This design was run with modified .lib files in place of the original ASAP7 PDK's. Gate delays, capacitances and power were changed (see the excerpt below), so these are not the results of the original ASAP7. The PDK's .lef, .gds and wire RC files are unchanged.

## config.mk

```make
export PLATFORM = asap7
export DESIGN_NAME = sdram_arbiter
export DESIGN_NICKNAME = d
export VERILOG_FILES = /design/src/rtl/sdram_arbiter_pkg.sv /design/src/rtl/sdram_arbiter_refresh_timer.sv /design/src/rtl/sdram_arbiter.sv
export SDC_FILE = /design/constraint.sdc
export NUM_CORES = 1
export LEC_CHECK = 0
export BC_NLDM_LIB_FILES = /design/modified/asap7sc7p5t_AO_RVT_FF_nldm_211120.lib /design/modified/asap7sc7p5t_INVBUF_RVT_FF_nldm_220122.lib /design/modified/asap7sc7p5t_OA_RVT_FF_nldm_211120.lib /design/modified/asap7sc7p5t_SIMPLE_RVT_FF_nldm_211120.lib /design/modified/asap7sc7p5t_SEQ_RVT_FF_nldm_220123.lib
export BUFFER_PORTS_ARGS = -buffer_cell BUFx4_ASAP7_75t_R
export CAP_MARGIN = 25
export CORE_MARGIN = 2.5
export CORE_UTILIZATION = 50
export CORNER = BC
export CTS_CLUSTER_DIAMETER = 8
export DETAILED_ROUTE_END_ITERATION = 8
export PLACE_DENSITY_LB_ADDON = 0.08
export SYNTH_ARGS = -nofsm -noshare
export SYNTH_HDL_FRONTEND = slang
export SYNTH_SLANG_ARGS = --single-unit
```

## constraint.sdc

```tcl
# times in ps, capacitances in fF
create_clock -name CLK -period 210 [get_ports CLK]
set_input_delay 0 -clock CLK [delete_from_list [all_inputs] [get_ports CLK]]
set_output_delay 0 -clock CLK [all_outputs]
set_load 2 [all_outputs]
```

## src/rtl/sdram_arbiter_pkg.sv

```systemverilog
// Shared SDRAM controller definitions: arbiter state encoding, refresh defaults,
// SDRAM command encodings and core timing constants.
package sdram_arbiter_pkg;

   typedef enum logic [1:0] {
      StIdle    = 2'd0,
      StAccess  = 2'd1,
      StRefresh = 2'd2
   } arb_state_e;

   localparam int unsigned DefRefreshInterval = 390;
   localparam int unsigned DefMaxPostpone     = 3;

   // {cs_n, ras_n, cas_n, we_n}
   typedef enum logic [3:0] {
      CmdLoadMode  = 4'b0000,
      CmdRefresh   = 4'b0001,
      CmdPrecharge = 4'b0010,
      CmdActive    = 4'b0011,
      CmdWrite     = 4'b0100,
      CmdRead      = 4'b0101,
      CmdNop       = 4'b0111
   } sdram_cmd_e;

   localparam int unsigned TRcd = 2;
   localparam int unsigned TRp  = 2;
   localparam int unsigned TRfc = 7;
   localparam int unsigned TCas = 2;

endpackage

```

## src/rtl/sdram_arbiter_refresh_timer.sv

```systemverilog
// Refresh interval timer plus saturating count of owed (postponed) refreshes.
module sdram_refresh_timer
   import sdram_arbiter_pkg::*;
#(
   parameter int unsigned REFRESH_INTERVAL = DefRefreshInterval,
   parameter int unsigned MAX_POSTPONE     = DefMaxPostpone
) (
   input  logic       CLK,
   input  logic       RESET,
   input  logic       enable,
   input  logic       decrement,
   output logic [1:0] refresh_owed
);

   localparam int unsigned TimerWidth =
      (REFRESH_INTERVAL > 1) ? $clog2(REFRESH_INTERVAL) : 1;
   localparam logic [TimerWidth-1:0] TimerLast = TimerWidth'(REFRESH_INTERVAL - 1);
   localparam logic [1:0]            OwedMax   = 2'(MAX_POSTPONE);

   logic [TimerWidth-1:0] timer_q, timer_d;
   logic [1:0]            owed_q, owed_d;
   logic                  tick;

   always_comb begin
      tick    = enable && (timer_q == TimerLast);
      timer_d = '0;
      owed_d  = '0;
      if (enable) begin
         timer_d = tick ? '0 : timer_q + 1'b1;
         owed_d  = owed_q;
         // A tick landing on the same edge as a completed refresh nets to zero.
         if (tick && !decrement) begin
            if (owed_q != OwedMax) owed_d = owed_q + 2'd1;
         end else if (decrement && !tick && (owed_q != 2'd0)) begin
            owed_d = owed_q - 2'd1;
         end
      end
   end

   always_ff @(posedge CLK or negedge RESET) begin
      if (!RESET) begin
         timer_q <= '0;
         owed_q  <= '0;
      end else begin
         timer_q <= timer_d;
         owed_q  <= owed_d;
      end
   end

   assign refresh_owed = owed_q;

endmodule

```

## src/rtl/sdram_arbiter.sv

```systemverilog
// Two-port (CPU/DMA) SDRAM sequencer arbiter with round-robin tie break and
// postponable refresh scheduling.
module sdram_arbiter
   import sdram_arbiter_pkg::*;
#(
   parameter int unsigned REFRESH_INTERVAL = DefRefreshInterval,
   parameter int unsigned MAX_POSTPONE     = DefMaxPostpone
) (
   input  logic       CLK,
   input  logic       RESET,
   input  logic       INIT_DONE,
   input  logic       REQ0,
   input  logic       REQ1,
   output logic       GNT0,
   output logic       GNT1,
   output logic       SEQ_START,
   output logic       SEQ_REFRESH,
   output logic       SEQ_PORT,
   input  logic       SEQ_DONE,
   output logic [1:0] REFRESH_OWED
);

   localparam logic [1:0] OwedMax = 2'(MAX_POSTPONE);

   arb_state_e state_q, state_d;
   logic       last_q, last_d;
   logic       port_q, port_d;
   logic       start_q, start_d;
   logic       pick;
   logic       refresh_dec;

   sdram_refresh_timer #(
      .REFRESH_INTERVAL (REFRESH_INTERVAL),
      .MAX_POSTPONE     (MAX_POSTPONE)
   ) u_refresh_timer (
      .CLK          (CLK),
      .RESET        (RESET),
      .enable       (INIT_DONE),
      .decrement    (refresh_dec),
      .refresh_owed (REFRESH_OWED)
   );

   assign refresh_dec = INIT_DONE && (state_q == StRefresh) && SEQ_DONE;
   // With both ports requesting, serve the one not served last.
   assign pick        = (REQ0 && REQ1) ? ~last_q : REQ1;

   always_comb begin
      state_d = state_q;
      last_d  = last_q;
      port_d  = port_q;
      start_d = 1'b0;
      if (!INIT_DONE) begin
         state_d = StIdle;
      end else begin
         unique case (state_q)
            StIdle: begin
               if (REFRESH_OWED == OwedMax) begin
                  state_d = StRefresh;
                  start_d = 1'b1;
               end else if (REQ0 || REQ1) begin
                  state_d = StAccess;
                  start_d = 1'b1;
                  port_d  = pick;
                  last_d  = pick;
               end else if (REFRESH_OWED != 2'd0) begin
                  state_d = StRefresh;
                  start_d = 1'b1;
               end
            end
            StAccess, StRefresh: begin
               if (SEQ_DONE) state_d = StIdle;
            end
            default: state_d = StIdle;
         endcase
      end
   end

   always_ff @(posedge CLK or negedge RESET) begin
      if (!RESET) begin
         state_q <= StIdle;
         last_q  <= 1'b1;
         port_q  <= 1'b0;
         start_q <= 1'b0;
      end else begin
         state_q <= state_d;
         last_q  <= last_d;
         port_q  <= port_d;
         start_q <= start_d;
      end
   end

   assign GNT0        = (state_q == StAccess) && !port_q;
   assign GNT1        = (state_q == StAccess) && port_q;
   assign SEQ_START   = start_q;
   assign SEQ_REFRESH = (state_q == StRefresh);
   assign SEQ_PORT    = port_q;

endmodule

```

## asap7_excerpts/config.mk

```make
# From asap7/config.mk (excerpt)
# The design's config.mk overrides what is set with ?=.
export DONT_USE_CELLS          = *x1p*_ASAP7* *xp*_ASAP7*
export DONT_USE_CELLS          += SDF* ICG*
export IO_PLACER_H             ?= M4
export IO_PLACER_V             ?= M5
export PLACE_DENSITY ?= 0.60
export MIN_ROUTING_LAYER       ?= M2
export MIN_CLK_ROUTING_LAYER   ?= M4
export MAX_ROUTING_LAYER       ?= M7
```

## asap7_excerpts/tech.lef

```lef
# From asap7/lef/asap7_tech_1x_201209.lef (excerpt)
LAYER M1
  TYPE ROUTING ;
  DIRECTION VERTICAL ;
  PITCH 0.036 ;
  WIDTH 0.018 ;
END M1
LAYER M2
  TYPE ROUTING ;
  DIRECTION HORIZONTAL ;
  WIDTH 0.018 ;
  PITCH 0.045 0.036 ;
END M2
LAYER M3
  TYPE ROUTING ;
  DIRECTION VERTICAL ;
  PITCH 0.036 ;
  WIDTH 0.018 ;
END M3
LAYER M4
  TYPE ROUTING ;
  DIRECTION HORIZONTAL ;
  PITCH 0.048 ;
  WIDTH 0.024 ;
END M4
LAYER M5
  TYPE ROUTING ;
  DIRECTION VERTICAL ;
  PITCH 0.048 ;
  WIDTH 0.024 ;
END M5
LAYER M6
  TYPE ROUTING ;
  DIRECTION HORIZONTAL ;
  PITCH 0.064 ;
  WIDTH 0.032 ;
END M6
LAYER M7
  TYPE ROUTING ;
  DIRECTION VERTICAL ;
  PITCH 0.064 ;
  WIDTH 0.032 ;
  TYPE ROUTING ;
  DIRECTION VERTICAL ;
END M7
# From asap7/lef/asap7sc7p5t_28_R_1x_220121a.lef (excerpt)
SITE asap7sc7p5t
  CLASS CORE ;
  SIZE 0.054 BY 0.270 ;
END asap7sc7p5t
```

## asap7_excerpts/setRC.tcl

```tcl
# From asap7/setRC.tcl (excerpt)
# Resistance in kohm and capacitance in fF, per um of wire. Final timing uses extracted values instead.
set_layer_rc -layer M2 -resistance 4.62311E-02 -capacitance 1.84542E-01
set_layer_rc -layer M3 -resistance 3.63251E-02 -capacitance 1.53955E-01
set_layer_rc -layer M4 -resistance 2.03083E-02 -capacitance 1.89434E-01
set_layer_rc -layer M5 -resistance 1.93005E-02 -capacitance 1.71593E-01
set_layer_rc -layer M6 -resistance 1.18619E-02 -capacitance 1.76146E-01
set_layer_rc -layer M7 -resistance 1.25311E-02 -capacitance 1.47030E-01
set_wire_rc -signal -resistance 3.23151E-02 -capacitance 1.73323E-01
set_wire_rc -clock -resistance 5.13971E-02 -capacitance 1.44549E-01
```

## asap7_excerpts/modified/cells.lib

```liberty
/* modified .lib (not the original values) */
/* An excerpt, not the whole library; the values are the modified ones that the flow read. Cells:
   for some kinds of gate, the type with the most total area after synthesis of run 1. Some cells of
   the worst setup path after synthesis of run 1 are included. Some of that path's arcs have their
   delay table, with only the index points near the path's slews and loads. Further tables are
   examples, with their first few index points only. Units and nominal conditions, the same in each
   file, are given once. Everything else is left out. */
/* /design/modified/asap7sc7p5t_AO_RVT_FF_nldm_211120.lib (modified) */
library (asap7sc7p5t_AO_RVT_FF_nldm_211120) {
  delay_model : table_lookup;
  capacitive_load_unit (1,ff);
  leakage_power_unit : "1pW";
  time_unit : "1ps";
  voltage_unit : "1V";
  nom_voltage : 0.77;
  lu_table_template (delay_template_7x7_x1) {
    variable_1 : input_net_transition;
    variable_2 : total_output_net_capacitance;
  }
  cell (AO21x1_ASAP7_75t_R) {
    area : 0.08748;
    leakage_power () {
      value : 59.0509;
    }
    pin (Y) {
      direction : output;
      function : "(A1 * A2) + (B)";
      max_capacitance : 46.08;
      timing () {
        related_pin : "A1";
        timing_sense : positive_unate;
        timing_type : combinational;
        cell_rise (delay_template_7x7_x1) {
          index_1 ("5, 10, 20");
          index_2 ("0.72, 1.44, 2.88");
          values ( \
            "9.96746, 11.8062, 15.0998", \
            "10.6772, 12.519, 15.8081", \
            "11.8522, 13.7277, 17.0519" \
          );
        }
      }
    }
    pin (A1) {
      direction : input;
      capacitance : 0.76881;
    }
    pin (A2) {
      direction : input;
      capacitance : 0.786375;
    }
    pin (B) {
      direction : input;
      capacitance : 0.786734;
    }
  }
}
/* /design/modified/asap7sc7p5t_INVBUF_RVT_FF_nldm_220122.lib (modified) */
library (asap7sc7p5t_INVBUF_RVT_FF_nldm_211120) {
  lu_table_template (delay_template_7x7_x1) {
    variable_1 : input_net_transition;
    variable_2 : total_output_net_capacitance;
  }
  power_lut_template (power_template_7x7_x1) {
    variable_1 : input_transition_time;
    variable_2 : total_output_net_capacitance;
  }
  cell (BUFx2_ASAP7_75t_R) {
    area : 0.0729;
    leakage_power () {
      value : 87.8484;
    }
    pin (Y) {
      direction : output;
      function : "A";
      max_capacitance : 92.16;
      timing () {
        related_pin : "A";
        timing_sense : positive_unate;
        timing_type : combinational;
        cell_rise (delay_template_7x7_x1) {
          index_1 ("5, 10, 20");
          index_2 ("1.44, 2.88, 5.76");
          values ( \
            "10.0097, 11.8137, 15.0126", \
            "11.2125, 13.0119, 16.2127", \
            "13.344, 15.1322, 18.3249" \
          );
        }
      }
    }
    pin (A) {
      direction : input;
      capacitance : 0.796318;
    }
  }
  cell (INVx1_ASAP7_75t_R) {
    area : 0.04374;
    leakage_power () {
      value : 37.8348;
    }
    pin (Y) {
      direction : output;
      function : "!A";
      max_capacitance : 46.08;
      timing () {
        related_pin : "A";
        timing_sense : negative_unate;
        timing_type : combinational;
        cell_rise (delay_template_7x7_x1) {
          index_1 ("5, 10, 20");
          index_2 ("0.72, 1.44");
          values ( \
            "5.40546, 7.46082", \
            "6.94372, 9.21103", \
            "9.12066, 12.1323" \
          );
        }
      }
      internal_power () {
        related_pin : "A";
        rise_power (power_template_7x7_x1) {
          index_1 ("5, 10, 20");
          index_2 ("0.72, 1.44");
          values ( \
            "0.154553, 0.159175", \
            "0.148808, 0.15159", \
            "0.150815, 0.151902" \
          );
        }
      }
    }
    pin (A) {
      direction : input;
      capacitance : 0.656367;
    }
  }
}
/* /design/modified/asap7sc7p5t_OA_RVT_FF_nldm_211120.lib (modified) */
library (asap7sc7p5t_OA_RVT_FF_nldm_211120) {
  lu_table_template (delay_template_7x7_x1) {
    variable_1 : input_net_transition;
    variable_2 : total_output_net_capacitance;
  }
  cell (OAI21x1_ASAP7_75t_R) {
    area : 0.11664;
    leakage_power () {
      value : 129.12;
    }
    pin (Y) {
      direction : output;
      function : "(!A1 * !A2) + (!B)";
      max_capacitance : 46.08;
      timing () {
        related_pin : "A1";
        timing_sense : negative_unate;
        timing_type : combinational;
        cell_rise (delay_template_7x7_x1) {
          index_1 ("5, 10");
          index_2 ("0.72, 1.44, 2.88");
          values ( \
            "9.37764, 11.7342, 16.2938", \
            "11.2293, 13.5489, 18.1225" \
          );
        }
      }
    }
    pin (A1) {
      direction : input;
      capacitance : 1.30117;
    }
    pin (A2) {
      direction : input;
      capacitance : 1.13287;
    }
    pin (B) {
      direction : input;
      capacitance : 1.44783;
    }
  }
}
/* /design/modified/asap7sc7p5t_SIMPLE_RVT_FF_nldm_211120.lib (modified) */
library (asap7sc7p5t_SIMPLE_RVT_FF_nldm_250407) {
  lu_table_template (delay_template_7x7) {
    variable_1 : input_net_transition;
    variable_2 : total_output_net_capacitance;
  }
  power_lut_template (power_template_7x7) {
    variable_1 : input_transition_time;
    variable_2 : total_output_net_capacitance;
  }
  cell (AND2x4_ASAP7_75t_R) {
    area : 0.1458;
    pin (Y) {
      direction : output;
      function : "(A * B)";
      max_capacitance : 184.32;
      timing () {
        related_pin : "B";
        timing_sense : positive_unate;
        timing_type : combinational;
        cell_rise (delay_template_7x7) {
          index_1 ("20, 40");
          index_2 ("2.88, 5.76");
          values ( \
            "17.9037, 20.3854", \
            "21.2212, 23.7376" \
          );
        }
      }
    }
    pin (A) {
      direction : input;
      capacitance : 1.26368;
    }
    pin (B) {
      direction : input;
      capacitance : 1.21778;
    }
  }
  cell (AND3x1_ASAP7_75t_R) {
    area : 0.08748;
    cell_leakage_power : 54.81;
    leakage_power () {
      value : 54.81;
    }
    pin (Y) {
      direction : output;
      function : "(A * B * C)";
      max_capacitance : 46.08;
      internal_power () {
        related_pin : "C";
        rise_power (power_template_7x7) {
          index_1 ("5, 10, 20");
          index_2 ("0.72, 1.44, 2.88");
          values ( \
            "0.510596, 0.524462, 0.541195", \
            "0.49554, 0.509257, 0.526041", \
            "0.481571, 0.490545, 0.505496" \
          );
        }
      }
    }
    pin (A) {
      direction : input;
      capacitance : 0.731721;
    }
    pin (B) {
      direction : input;
      capacitance : 0.685941;
    }
    pin (C) {
      direction : input;
      capacitance : 0.722867;
    }
  }
  cell (NAND2x1_ASAP7_75t_R) {
    area : 0.08748;
    cell_leakage_power : 61.3392;
    leakage_power () {
      value : 61.3392;
    }
    pin (Y) {
      direction : output;
      function : "(!A) + (!B)";
      max_capacitance : 46.08;
      timing () {
        related_pin : "A";
        timing_sense : negative_unate;
        timing_type : combinational;
        cell_rise (delay_template_7x7) {
          index_1 ("5, 10");
          index_2 ("0.72, 1.44, 2.88");
          values ( \
            "10.4692, 13.1722, 18.4266", \
            "12.6819, 15.4011, 20.6912" \
          );
        }
      }
    }
    pin (A) {
      direction : input;
      capacitance : 1.14372;
    }
    pin (B) {
      direction : input;
      capacitance : 1.14538;
    }
  }
  cell (NOR2x1_ASAP7_75t_R) {
    area : 0.08748;
    cell_leakage_power : 35.3221;
    leakage_power () {
      value : 35.3221;
    }
    pin (Y) {
      direction : output;
      function : "(!A * !B)";
      max_capacitance : 46.08;
      timing () {
        related_pin : "A";
        timing_sense : negative_unate;
        timing_type : combinational;
        cell_rise (delay_template_7x7) {
          index_1 ("5, 10, 20");
          index_2 ("0.72, 1.44, 2.88");
          values ( \
            "5.49154, 7.02048, 10.0109", \
            "6.47794, 8.05568, 11.061", \
            "7.74874, 9.62984, 12.9693" \
          );
        }
      }
    }
    pin (A) {
      direction : input;
      capacitance : 1.19838;
    }
    pin (B) {
      direction : input;
      capacitance : 1.21461;
    }
  }
  cell (OR3x2_ASAP7_75t_R) {
    area : 0.10206;
    cell_leakage_power : 98.5116;
    leakage_power () {
      value : 98.5116;
    }
    pin (Y) {
      direction : output;
      function : "(A) + (B) + (C)";
      max_capacitance : 92.16;
      timing () {
        related_pin : "C";
        timing_sense : positive_unate;
        timing_type : combinational;
        cell_fall (delay_template_7x7) {
          index_1 ("10, 20, 40, 80");
          index_2 ("1.44, 2.88, 5.76");
          values ( \
            "32.9208, 36.7149, 42.8437", \
            "35.1299, 38.9189, 45.0568", \
            "38.9715, 42.841, 49.0663", \
            "44.9726, 48.9524, 55.3391" \
          );
        }
      }
    }
    pin (A) {
      direction : input;
      capacitance : 0.713482;
    }
    pin (B) {
      direction : input;
      capacitance : 0.668316;
    }
    pin (C) {
      direction : input;
      capacitance : 0.701315;
    }
  }
  cell (OR4x2_ASAP7_75t_R) {
    area : 0.11664;
    pin (Y) {
      direction : output;
      function : "(A) + (B) + (C) + (D)";
      max_capacitance : 92.16;
      timing () {
        related_pin : "C";
        timing_sense : positive_unate;
        timing_type : combinational;
        cell_fall (delay_template_7x7) {
          index_1 ("10, 20, 40");
          index_2 ("2.88, 5.76");
          values ( \
            "45.9142, 52.7327", \
            "48.1607, 54.9792", \
            "52.5594, 59.3889" \
          );
        }
      }
    }
    pin (A) {
      direction : input;
      capacitance : 0.716079;
    }
    pin (B) {
      direction : input;
      capacitance : 0.669227;
    }
    pin (C) {
      direction : input;
      capacitance : 0.666734;
    }
    pin (D) {
      direction : input;
      capacitance : 0.686389;
    }
  }
  cell (TIEHIx1_ASAP7_75t_R) {
    area : 0.04374;
    cell_leakage_power : 0.778361;
    leakage_power () {
      value : 0.778361;
    }
    pin (H) {
      direction : output;
      function : "1";
    }
  }
  cell (XNOR2x1_ASAP7_75t_R) {
    area : 0.17496;
    pin (Y) {
      direction : output;
      function : "(A * B) + (!A * !B)";
      max_capacitance : 46.08;
      timing () {
        related_pin : "B";
        timing_sense : non_unate;
        timing_type : combinational;
        cell_rise (delay_template_7x7) {
          index_1 ("5, 10, 20");
          index_2 ("0.72, 1.44, 2.88");
          values ( \
            "10.3356, 13.0133, 18.2039", \
            "12.0025, 14.6639, 19.8622", \
            "14.4661, 17.5728, 23.1592" \
          );
        }
      }
    }
    pin (A) {
      direction : input;
      capacitance : 1.9334;
    }
    pin (B) {
      direction : input;
      capacitance : 1.95413;
    }
  }
  cell (XOR2x2_ASAP7_75t_R) {
    area : 0.16038;
    cell_leakage_power : 143.525;
    leakage_power () {
      value : 143.525;
    }
    pin (Y) {
      direction : output;
      function : "(A * !B) + (!A * B)";
      max_capacitance : 92.16;
    }
    pin (A) {
      direction : input;
      capacitance : 1.1452;
    }
    pin (B) {
      direction : input;
      capacitance : 1.244;
    }
  }
}
/* /design/modified/asap7sc7p5t_SEQ_RVT_FF_nldm_220123.lib (modified) */
library (asap7sc7p5t_SEQ_RVT_FF_nldm_220123) {
  lu_table_template (delay_template_7x7) {
    variable_1 : input_net_transition;
    variable_2 : total_output_net_capacitance;
  }
  power_lut_template (passive_power_template_7x1) {
    variable_1 : input_transition_time;
  }
  cell (DFFASRHQNx1_ASAP7_75t_R) {
    area : 0.37908;
    leakage_power () {
      value : 217.365;
    }
    pin (QN) {
      direction : output;
      function : "IQN";
      max_capacitance : 46.08;
      timing () {
        related_pin : "CLK";
        timing_sense : non_unate;
        timing_type : rising_edge;
        cell_fall (delay_template_7x7) {
          index_1 ("5, 10");
          index_2 ("2.88, 5.76");
          values ( \
            "37.4053, 45.1119", \
            "38.6356, 46.3399" \
          );
        }
      }
    }
    pin (CLK) {
      direction : input;
      capacitance : 0.639003;
      internal_power () {
        when : "(!D * !RESETN * !SETN * !QN)";
        rise_power (passive_power_template_7x1) {
          index_1 ("5, 10");
          values ( \
            "0.324465, 0.31977" \
          );
        }
      }
    }
    pin (D) {
      direction : input;
      capacitance : 0.791755;
    }
    pin (RESETN) {
      direction : input;
      capacitance : 1.01969;
    }
    pin (SETN) {
      direction : input;
      capacitance : 1.47886;
    }
    ff (IQN,IQNN) {
      clear : "!SETN";
      clocked_on : "CLK";
      next_state : "!D";
      preset : "!RESETN";
    }
  }
}
```

The following results are with the modified .lib, not the original.
## The excerpt's cells in the synthesized netlist of run 1

Cells by type:

| library cell | count | area (µm²) |
|---|---|---|
| DFFASRHQNx1 | 16 | 6.065 |
| AND3x1 | 12 | 1.050 |
| INVx1 | 13 | 0.569 |
| NAND2x1 | 6 | 0.525 |
| OAI21x1 | 4 | 0.467 |
| NOR2x1 | 5 | 0.437 |
| AO21x1 | 4 | 0.350 |
| XOR2x2 | 2 | 0.321 |
| OR3x2 | 2 | 0.204 |
| XNOR2x1 | 1 | 0.175 |
| AND2x4 | 1 | 0.146 |
| BUFx2 | 2 | 0.146 |
| OR4x2 | 1 | 0.117 |
| TIEHIx1 | 1 | 0.044 |
| types not in the excerpt (12) | 18 | 2.056 |
| all cells | 88 | 12.670 |

## Worst setup path after synthesis of run 1, arc by arc

OpenSTA, ideal clock, no wires.

| start of the path | value |
|---|---|
| path kind | flip-flop to flip-flop |
| launch clock arrival | 0.0 ps |

Arc by arc:

| library cell | arc | edge in and out | input slew (ps) | fanout | load (fF) | arc delay (ps) |
|---|---|---|---|---|---|---|
| DFFASRHQNx1 | CLK -> QN | rise -> fall | 0.0 | 6 | 5.04 | 42.0 |
| OR4x2 | C -> Y | fall -> fall | 29.6 | 4 | 3.74 | 52.3 |
| OR3x2 | C -> Y | fall -> fall | 23.8 | 4 | 3.14 | 40.2 |
| OR3x2 | C -> Y | fall -> fall | 19.1 | 2 | 2.66 | 38.2 |
| XNOR2x1 | B -> Y | fall -> rise | 17.4 | 1 | 1.22 | 15.9 |
| AND2x4 | B -> Y | rise -> rise | 21.6 | 1 | 0.79 | 16.4 |

| at the end point | value |
|---|---|
| arrival time | 204.9 ps |
| required time | 198.3 ps |
| slack | -6.6 ps |

The following results are with the modified .lib, not the original.
==> results of run 1 <==
[per-layer routing]
metal / vias up / track usage
M4: 13 / 0.0109
M2: 473 / 0.0645
M3: 52 / 0.0514
M6: 0 / 0
M7: - / 0
M5: 0 / 0.0179
M1: 354 / -
[through the flow]
step | hold WS [ps] | instances
after floorplan | -20.6 | 103
after global placement | 9.44 | 152
after detailed placement | 9.40 | 152
after CTS | 1.30 | 158
after global routing | 0.708 | 159
final | 1.62 | 159
[power breakdown]
group	switching, uW	internal (uW)	leakage [uW]
Combinational	26.9	36.8	0.00606
Clock	40.7	32.3	0.000132
Sequential	6.31	78.1	0.00190
Total	74.0	147	0.00809
[logic make-up (layout without fill, tap and decap cells)]
kind of cell / count (synthesis) / in the layout / synth area share
compound gates: 14 / 14 / 0.130
xor+xnor: 3 / 3 / 0.0391
buf+inv: 15 / 37 / 0.0564
flops: 16 / 16 / 0.479
other cells: 1 / 16 / 0.00345
simple gates: 39 / 39 / 0.292
[layout make-up]
| cell class | count | area (sq um) | area share |
|---|---|---|---|
| flip-flops and latches | 16 | 6.07 | 0.371 |
| multi-input cells | 56 | 5.85 | 0.357 |
| repair buffers | 21 | 1.97 | 0.120 |
| well taps | 34 | 0.991 | 0.0606 |
| tie cells | 16 | 0.700 | 0.0428 |
| inverters | 13 | 0.569 | 0.0348 |
| clock buffers | 3 | 0.219 | 0.0134 |
[critical path, stage by stage (launching register included)]
cell	delay, ps
DFFASRHQNx1_ASAP7_75t_R	39
OR4x2_ASAP7_75t_R	45
OR3x2_ASAP7_75t_R	39
OR3x2_ASAP7_75t_R	39
XNOR2x1_ASAP7_75t_R	17
AND2x4_ASAP7_75t_R	17
[repair_timing]
| action | 4_1_cts | 5_1_grt |
|---|---|---|
| endpoints found under the hold margin | 24 | 0 |
| setup buffers | 0 | 1 |
| setup endpoints to repair | 0 | 1 |
| gates resized for setup | 0 | 0 |
| hold buffers | 3 | 0 |
[flip-flops by register name (all words and copies together) (netlist names)]
| signal | cells |
|---|---|
| SEQ_PORT | 1 |
| SEQ_START | 1 |
| last_q | 1 |
| state_q | 2 |
| u_refresh_timer.refresh_owed | 2 |
| u_refresh_timer.timer_q | 9 |
[layout by cell type, fill, tap and decap left out, types with 2 or more instances in the layout]
master and n:
OR3x2_ASAP7_75t_R 2, NAND2x1_ASAP7_75t_R 6, OR4x1_ASAP7_75t_R 2, XOR2x2_ASAP7_75t_R 2
AND3x1_ASAP7_75t_R 12, NOR2x1_ASAP7_75t_R 5, AO21x1_ASAP7_75t_R 4, INVx1_ASAP7_75t_R 13
BUFx4_ASAP7_75t_R 12, AND2x2_ASAP7_75t_R 4, BUFx2_ASAP7_75t_R 6, AND4x1_ASAP7_75t_R 3
BUFx3_ASAP7_75t_R 6, DFFASRHQNx1_ASAP7_75t_R 16, TIEHIx1_ASAP7_75t_R 16, OAI21x1_ASAP7_75t_R 4
[synth_stat cells, types with 2 or more instances]
cell                     count
BUFx2_ASAP7_75t_R            2
INVx1_ASAP7_75t_R           13
AND2x2_ASAP7_75t_R           4
AND4x1_ASAP7_75t_R           3
AO21x1_ASAP7_75t_R           4
XOR2x2_ASAP7_75t_R           2
OR4x1_ASAP7_75t_R            2
OAI21x1_ASAP7_75t_R          4
AND3x1_ASAP7_75t_R          12
NAND2x1_ASAP7_75t_R          6
DFFASRHQNx1_ASAP7_75t_R     16
OR3x2_ASAP7_75t_R            2
NOR2x1_ASAP7_75t_R           5
[worst paths after layout]
path                                                       from                                          end
min in group CLK                                       SEQ_DONE                       state_q[0]$_DFFE_PN0P_
setup / recovery           u_refresh_timer.timer_q[3]$_DFF_PN0_         u_refresh_timer.timer_q[8]$_DFF_PN0_
setup reg to reg           u_refresh_timer.timer_q[3]$_DFF_PN0_         u_refresh_timer.timer_q[8]$_DFF_PN0_
max in group asynchronous                                 RESET                           last_q$_DFFE_PN1P_
hold / removal                                            RESET  u_refresh_timer.refresh_owed[0]$_DFFE_PN0P_
hold reg to reg                              last_q$_DFFE_PN1P_                           last_q$_DFFE_PN1P_
==> results.json, run 1 <==
{
  "detail_route.wirelength_um": 232,
  "clock_sink_count": 16,
  "vias_per_cell": 5.61,
  "powerDensity_mw_per_mm2": 13500,
  "preCtsSetupSlack_ps": 5.60,
  "postSynth.topFlopCell": "DFFASRHQNx1_ASAP7_75t_R",
  "m4RoutedLength_um": 20,
  "setup.worst_path.start_class": "flop",
  "top_signal_layer_used": "M5",
  "max_cap_violations": 0,
  "finish.net_count": 133,
  "cts-buffers-inserted": 3,
  "synth_cell_type_count": 26,
  "grt_residual_overflow": 0,
  "tritoncts_clock_tree": "built",
  "fp.dieH_um": 10.0,
  "routedWlPerCell_um": 1.46,
  "start_util": 0.556,
  "leakage_uw": 0.00809,
  "slew_headroom": 0.828,
  "total_power_uw": 221,
  "die-area_sq_um": 101,
  "hold_path_class": "input pin to asynchronous set/reset pin",
  "report.final.setup_viol": 0,
  "dp_hpwl_um": 185,
  "synth.area.top_cells": "DFFASRHQNx1_ASAP7_75t_R 48%, AND3x1_ASAP7_75t_R 8.3%, INVx1_ASAP7_75t_R 4.5%",
  "synth_async_sr_flop_share": 1.00,
  "post_route_cells_drive_above_1_share": 0.312,
  "worst_slew_pin_slew_ps": 55.0,
  "final-hold-violation-count": 0,
  "clock-skew-final_ps": 1.98,
  "timing_max_transition_violations_final": 0,
  "drt-m2-wl_um": 85,
  "syn_area_sq_um": 12.7,
  "cts_max_level": 1,
  "critical_path_required_ps": 227,
  "r2r_cells": 5,
  "cts_clk_pin_slew_worst_paths_ps": 17,
  "fin_crit_sh": 0.981,
  "boundaryPins": 13,
  "core_util_final": 0.717,
  "rows": 17,
  "synth_seq_cells": 16,
  "synth_seq_area_share": 0.479,
  "critPathMaxFanout": 4,
  "fin_ws_ps": 4.06,
  "post-route-min-period_ps": 206,
  "synth_top_cell_by_area": "DFFASRHQNx1_ASAP7_75t_R",
  "first_global_vias": 835,
  "dr.pass1.iters": 2,
  "clk_path_buf_depth": 2,
  "n_antenna_cell": 0,
  "netlist.area_leader.share": 0.479,
  "globalRouteTotalUtil": 0.0294,
  "worst-endpoint-arrival_ps": 223,
  "mean_post_synth_cell_area_sq_um": 0.144,
  "cts_root_buffer": "BUFx2_ASAP7_75t_R",
  "postRouteAntennaNets": 0,
  "drtIter0Drc": 54,
  "grt_start_max_net_pins": 17,
  "worst_skew_pair.late_latency_ps": 26,
  "finalInstanceArea_sq_um": 16.4,
  "timing.setup.critical_path_class": "flop to flop",
  "setup_total_negative_slack_ps": 0,
  "post_placement_cell_area_sq_um": 15.8,
  "detailroute.via_count": 892,
  "area_growth_syn_to_layout_pct": 29.1,
  "grt_pass1_wl_um": 377,
  "cells_after_synthesis": 88,
  "route.detailed.drc": 0,
  "die_width_um": 10.0,
  "fmax_ghz": 4.86,
  "gp_congestion": 0.477,
  "vdd_drop_max_mv": 5.61,
  "crit_path_end_kind": "flop",
  "reg2reg_slack_ps": 4,
  "outcome": "finished clean",
  "port_buffers": 12,
  "dr_wl_m3_um": 107,
  "fillers": 137,
  "synth-warning-count": 1,
  "placeableCoreArea_sq_um": 22.8
}
Note: power is estimated with default switching activity, not from simulation.
==> run 2, diff against run 1 <==
CORE_ASPECT_RATIO = 0.6   (was not set)
CORE_UTILIZATION = 45   (was 50)
The following results are with the modified .lib, not the original.
==> run 2 against run 1 <==
Sequential power down 1%. Largest cell class unchanged. Combinational power is 6.1% higher. Worst hold slack improved by 0.37 ps. Final area rose by 0.71%. Count of clock-buffer cells in the layout did not move. Clock skew increased by 0.17 ps. Utilization decreased by 7.7 points. Critical path type unchanged. Sequential share of layout area decreased by 0.26 points. Fmax up 1.3%. Via count rose by 3.9%.
==> results.json, run 2 (synthesis gave the netlist of run 1 again) <==
{
  "finalInstanceArea_sq_um": 16.5,
  "category_of_cells_accounting_for_the_largest_share_of_critical_path_delay": "simple AND/OR/NAND/NOR gates",
  "grt_residual_overflow": 0,
  "leakage_uw": 0.00831,
  "routedWlPerCell_um": 1.49,
  "boundaryPins": 13,
  "post_route_cells_drive_above_1_share": 0.333,
  "area_growth_syn_to_layout_pct": 30.0,
  "clockPowerShare": 0.347,
  "dr.pass1.iters": 2,
  "clk_path_buf_depth": 2,
  "gp_congestion": 0.500,
  "fillers": 141,
  "internal_power_uw": 151,
  "worstHoldPathCells": 3,
  "timing_max_transition_violations_final": 0,
  "slew_headroom": 0.829,
  "setup_total_negative_slack_ps": 0,
  "fin_ws_ps": 6.70,
  "worst-endpoint-arrival_ps": 221,
  "cts_max_level": 1,
  "worstPathBufferInverterCount": 0,
  "outcome": "finished clean",
  "worstPathCellList": "OR4x2 -> OR3x2 -> OR3x2 -> XNOR2x1 -> AND2x4",
  "detailroute.via_count": 927,
  "critical-path-top-cell-by-count": "OR3x2_ASAP7_75t_R",
  "r2r_cells": 5,
  "power.switching_fraction": 0.347,
  "register_containing_the_most_flip_flops_in_the_final_layout": "u_refresh_timer.timer_q",
  "post-route-min-period_ps": 203,
  "setup_repair_after_global_routing_missed_its_margin": "no",
  "tritoncts_clock_tree": "built",
  "dp_hpwl_um": 189,
  "grt_pass1_wl_um": 382,
  "powerDensity_mw_per_mm2": 14000,
  "largest_register_ffs": 9,
  "start_util": 0.493,
  "cts-buffers-inserted": 3,
  "cts_repair_resize_count": 0,
  "timing.setup.critical_path_class": "flop to flop",
  "die-area_sq_um": 108,
  "route.detailed.drc": 0,
  "worst_slew_pin_slew_ps": 54.7,
  "port_buffers": 12,
  "fmax_ghz": 4.92,
  "critical_path_required_ps": 227,
  "post_placement_cell_area_sq_um": 15.8,
  "preCtsSetupSlack_ps": 11.0,
  "n_antenna_cell": 0,
  "hold_path_class": "input pin to flop",
  "power.sequential.fraction": 0.360,
  "max_cap_violations": 0,
  "placeableCoreArea_sq_um": 25.7,
  "setup.worst_path.start_class": "flop",
  "top_library_cells_by_usage_in_the_layout_fill_and_taps_aside": "16 x DFFASRHQNx1_ASAP7_75t_R, 16 x TIEHIx1_ASAP7_75t_R, 13 x INVx1_ASAP7_75t_R, 12 x AND3x1_ASAP7_75t_R, 12 x BUFx4_ASAP7_75t_R",
  "worstSetupPathDepth": 5,
  "power.net_switching_uw": 80.2,
  "final-hold-violation-count": 0,
  "report.final.setup_viol": 0,
  "die_width_um": 11.9,
  "grt_start_max_net_pins": 17,
  "critPathMaxFanout": 4,
  "finish.net_count": 136,
  "crit_path_end_kind": "flop",
  "clock_sink_count": 16,
  "fin_crit_sh": 0.968,
  "postRouteAntennaNets": 0,
  "worst_skew_pair.late_latency_ps": 28,
  "share_comb_of_total_power": 0.293,
  "globalRouteTotalUtil": 0.0286,
  "first_global_vias": 827,
  "vias_per_cell": 5.90,
  "critical-path-slowest-cell": "OR4x2_ASAP7_75t_R",
  "worst_path_max_stage_delay_ps": 45,
  "drtIter0Drc": 25,
  "vdd_drop_max_mv": 2.97,
  "rows": 14,
  "cts_clk_pin_slew_worst_paths_ps": 20,
  "detail_route.wirelength_um": 234,
  "clock-skew-final_ps": 2.14,
  "total_power_uw": 231,
  "fp.dieH_um": 9.11,
  "hold_slack_ps": 1.98,
  "cts_root_buffer": "BUFx2_ASAP7_75t_R"
}
[run 2: cell types whose count changed in the layout (fill, tap and decap cells not counted), sizes merged]
cell	before	now
BUF	24	27
INV	13	14
[run 2: cell type report]
type	count	area [sq um]	share of cell area
multi-input cells	56	5.85	0.355
clock buffers	3	0.219	0.0133
tie cells	16	0.700	0.0425
flip-flops and latches	16	6.07	0.368
clock inverters	1	0.0583	0.00354
well taps	28	0.816	0.0496
inverters	13	0.569	0.0345
repair buffers	24	2.20	0.134
[run 2: layer usage]
layer  part of all wire  up-vias  global-route usage  wire [um]
M4                0.098       17              0.0157         23
M7                    0        -                   0          0
M5                0.064        0              0.0116         15
M1                    -      362                   -          -
M3                 0.43       44              0.0497        101
M2                 0.40      504              0.0635         94
M6                    0        0                   0          0
[run 2: final timing paths]
check,start,end,slack [ps]
max,u_refresh_timer.timer_q[3]$_DFF_PN0_,u_refresh_timer.timer_q[8]$_DFF_PN0_,7
min,INIT_DONE,u_refresh_timer.timer_q[5]$_DFF_PN0_,2
max reg2reg,u_refresh_timer.timer_q[3]$_DFF_PN0_,u_refresh_timer.timer_q[8]$_DFF_PN0_,7
min reg2reg,last_q$_DFFE_PN1P_,last_q$_DFFE_PN1P_,36
max in group asynchronous,RESET,last_q$_DFFE_PN1P_,175
min in group asynchronous,RESET,SEQ_START$_DFF_PN0_,6
[run 2: power by group through the flow]
stage	clock, uW	sequential, uW	combinational (uW)
CTS	81.2	83.3	68.3
global placement	0	85.4	64.9
detailed placement	0	85.6	65.0
floorplan	0	87.4	33.5
finish	80.1	83.3	67.7
global route	83.8	83.6	70.5
[run 2: repair_timing]
action | CTS | global route
setup buffers | 0 | 0
hold buffers | 5 | 0
hold endpoints to repair | 24 | 0
[run 2: worst register-to-register path: cells and delay by family (launching register included)]
kind                      cells  stage delay, ps
DFF                           1              37
xor gates and xnor gates      1              16
and+or+nand+nor               4             140
[run 2: through the flow]
| step | std cells | utilization |
|---|---|---|
| after floorplan | 103 | - |
| after global placement | 148 | 0.616 |
| after detailed placement | 148 | 0.616 |
| after CTS | 157 | 0.641 |
| after global routing | 157 | 0.641 |
| final | 157 | 0.641 |
==> run 3, diff against run 2 <==
GPL_ROUTABILITY_DRIVEN = 0   (was not set)
REMOVE_ABC_BUFFERS = 1   (was not set)
The following results are with the modified .lib, not the original.
==> run 3 against run 2 <==
Power decreased by 0.61%. Fmax increased by 0.23%. Register-to-register slack about the same. Combinational power decreased by 0.6%. Utilization increased by 0.057 points. Count of clock-buffer cells in the layout unchanged. Worst setup slack improved by 0.47 ps. First-iteration DRC count decreased by 68%. Sequential cell count unchanged. Via count decreased by 1.3%. Critical endpoint unchanged. Non-clock buffer count unchanged. Largest power group unchanged.
==> results.json, run 3 (synthesis gave the netlist of run 1 again) <==
{
  "outcome": "finished clean",
  "cts_root_buffer": "BUFx2_ASAP7_75t_R",
  "route.detailed.drc": 0,
  "fin_crit_sh": 0.966,
  "total_power_uw": 230,
  "dp_hpwl_um": 195,
  "finalInstanceArea_sq_um": 16.5,
  "timing_max_transition_violations_final": 0,
  "n_antenna_cell": 0,
  "multi_input_gate_area_in_the_final_layout_sq_um": 5.85,
  "fillers": 149,
  "critPathMaxFanout": 4,
  "area_growth_syn_to_layout_pct": 30.1,
  "r2r_start": "u_refresh_timer.timer_q[0]$_DFF_PN0_",
  "preCtsSetupSlack_ps": 9.09,
  "critical_path_required_ps": 227,
  "cts_max_level": 1,
  "fin_ws_ps": 7.17,
  "report.final.setup_viol": 0,
  "die_width_um": 11.9,
  "cts_repair_resize_count": 0,
  "crit_path_end_kind": "flop",
  "cts-buffers-inserted": 3,
  "fp.dieH_um": 9.11,
  "fmax_ghz": 4.93,
  "timing.setup.critical_path_class": "flop to flop",
  "hold_slack_ps": 1.22,
  "grt_residual_overflow": 0,
  "max_cap_violations": 0,
  "post_placement_cell_area_sq_um": 15.8,
  "timing.hold.worst.start": "SEQ_DONE",
  "slew_headroom": 0.829,
  "routedWlPerCell_um": 1.54,
  "crit_start": "u_refresh_timer.timer_q[0]$_DFF_PN0_",
  "placeableCoreArea_sq_um": 25.7,
  "largest_register_ffs": 9,
  "register_containing_the_most_flip_flops_in_the_final_layout": "u_refresh_timer.timer_q",
  "finish.net_count": 136,
  "grt_pass1_wl_um": 388,
  "drt-m2-wl_um": 98,
  "clock_sink_count": 16,
  "vias_per_cell": 5.83,
  "worst_slew_pin_slew_ps": 54.6,
  "setup_repair_after_global_routing_missed_its_margin": "no",
  "port_buffers": 12,
  "post_route_cells_drive_above_1_share": 0.333,
  "post-route-min-period_ps": 203,
  "first_global_vias": 825,
  "vdd_drop_max_mv": 4.25,
  "worst_skew_pair.late_latency_ps": 27,
  "cts_clk_pin_slew_worst_paths_ps": 19,
  "start_util": 0.493,
  "seqCellArea_sq_um": 6.07,
  "dr.pass1.iters": 4,
  "tritoncts_clock_tree": "built",
  "final-hold-violation-count": 0,
  "leakage_uw": 0.00842,
  "die-area_sq_um": 108,
  "hold_path_class": "input pin to flop",
  "drtIter0Drc": 8,
  "detail_route.wirelength_um": 241,
  "detailroute.via_count": 915,
  "boundaryPins": 13,
  "worst-endpoint-arrival_ps": 220,
  "globalRouteTotalUtil": 0.0289,
  "dr_wl_m3_um": 111,
  "powerDensity_mw_per_mm2": 13900,
  "top_library_cells_by_usage_in_the_layout_fill_and_taps_aside": "16 x DFFASRHQNx1_ASAP7_75t_R, 16 x TIEHIx1_ASAP7_75t_R, 13 x INVx1_ASAP7_75t_R, 12 x AND3x1_ASAP7_75t_R, 12 x BUFx4_ASAP7_75t_R",
  "clock-skew-final_ps": 2.17,
  "m4RoutedLength_um": 24,
  "grt_start_max_net_pins": 17,
  "clk_path_buf_depth": 2,
  "postRouteAntennaNets": 0,
  "setup_total_negative_slack_ps": 0,
  "setup.worst_path.start_class": "flop",
  "rows": 14
}
run 3: cell count changes in the layout (fill, tap and decap cells not counted):
cell	change
BUFx2_ASAP7_75t_R	-1
BUFx3_ASAP7_75t_R	+1
run 3: worst paths after layout:
| check | to | slack, ps | cells past startpoint |
|---|---|---|---|
| hold / removal | state_q[0]$_DFFE_PN0P_ | 1 | 4 |
| max in group asynchronous | last_q$_DFFE_PN1P_ | 174 | 4 |
| hold reg to reg | last_q$_DFFE_PN1P_ | 35 | 1 |
| min in group asynchronous | u_refresh_timer.refresh_owed[1]$_DFFE_PN0P_ | 8 | 4 |
| setup / recovery | u_refresh_timer.timer_q[8]$_DFF_PN0_ | 7 | 5 |
| setup reg to reg | u_refresh_timer.timer_q[8]$_DFF_PN0_ | 7 | 5 |
run 3: final cells by class:
type,instances,share of cell area
timing repair buffer,24,0.134
clock buffer,3,0.0133
clock inverter,1,0.00354
tie,16,0.0424
inverter,13,0.0345
multi-input combinational,56,0.355
sequential,16,0.368
tap,28,0.0495
run 3: what timing repair did:
item                                    CTS  global route
endpoints found under the setup margin    0             1
hold endpoints to repair                 24             0
hold buffers                              4             0
setup buffers                             0             1
run 3: critical path: stages, from the launching register on:
cell,delay [ps]
DFFASRHQNx1_ASAP7_75t_R,37
OR4x2_ASAP7_75t_R,45
OR3x2_ASAP7_75t_R,39
OR3x2_ASAP7_75t_R,39
XNOR2x1_ASAP7_75t_R,16
AND2x4_ASAP7_75t_R,17
run 3: report_power, final:
part	internal (uW)	total [uW]	switching [uW]
registers	78.0	83.4	5.38
logic	38.8	67.3	28.5
clock network	33.7	79.1	45.4
run 3: per-layer routing:
metal | global-route usage | up-vias | part of all wire
M2 | 0.0641 | 488 | 0.41
M7 | 0 | - | 0
M6 | 0 | 0 | 0
M4 | 0.0180 | 14 | 0.10
M5 | 0.00598 | 0 | 0.029
M3 | 0.0527 | 51 | 0.46
M1 | - | 362 | -
run 3: per-stage QoR:
step,cells,util
2_1_floorplan,101,-
3_3_place_gp,148,0.616
3_5_place_dp,148,0.616
4_1_cts,156,0.638
5_1_grt,157,0.641
6_report,157,0.641
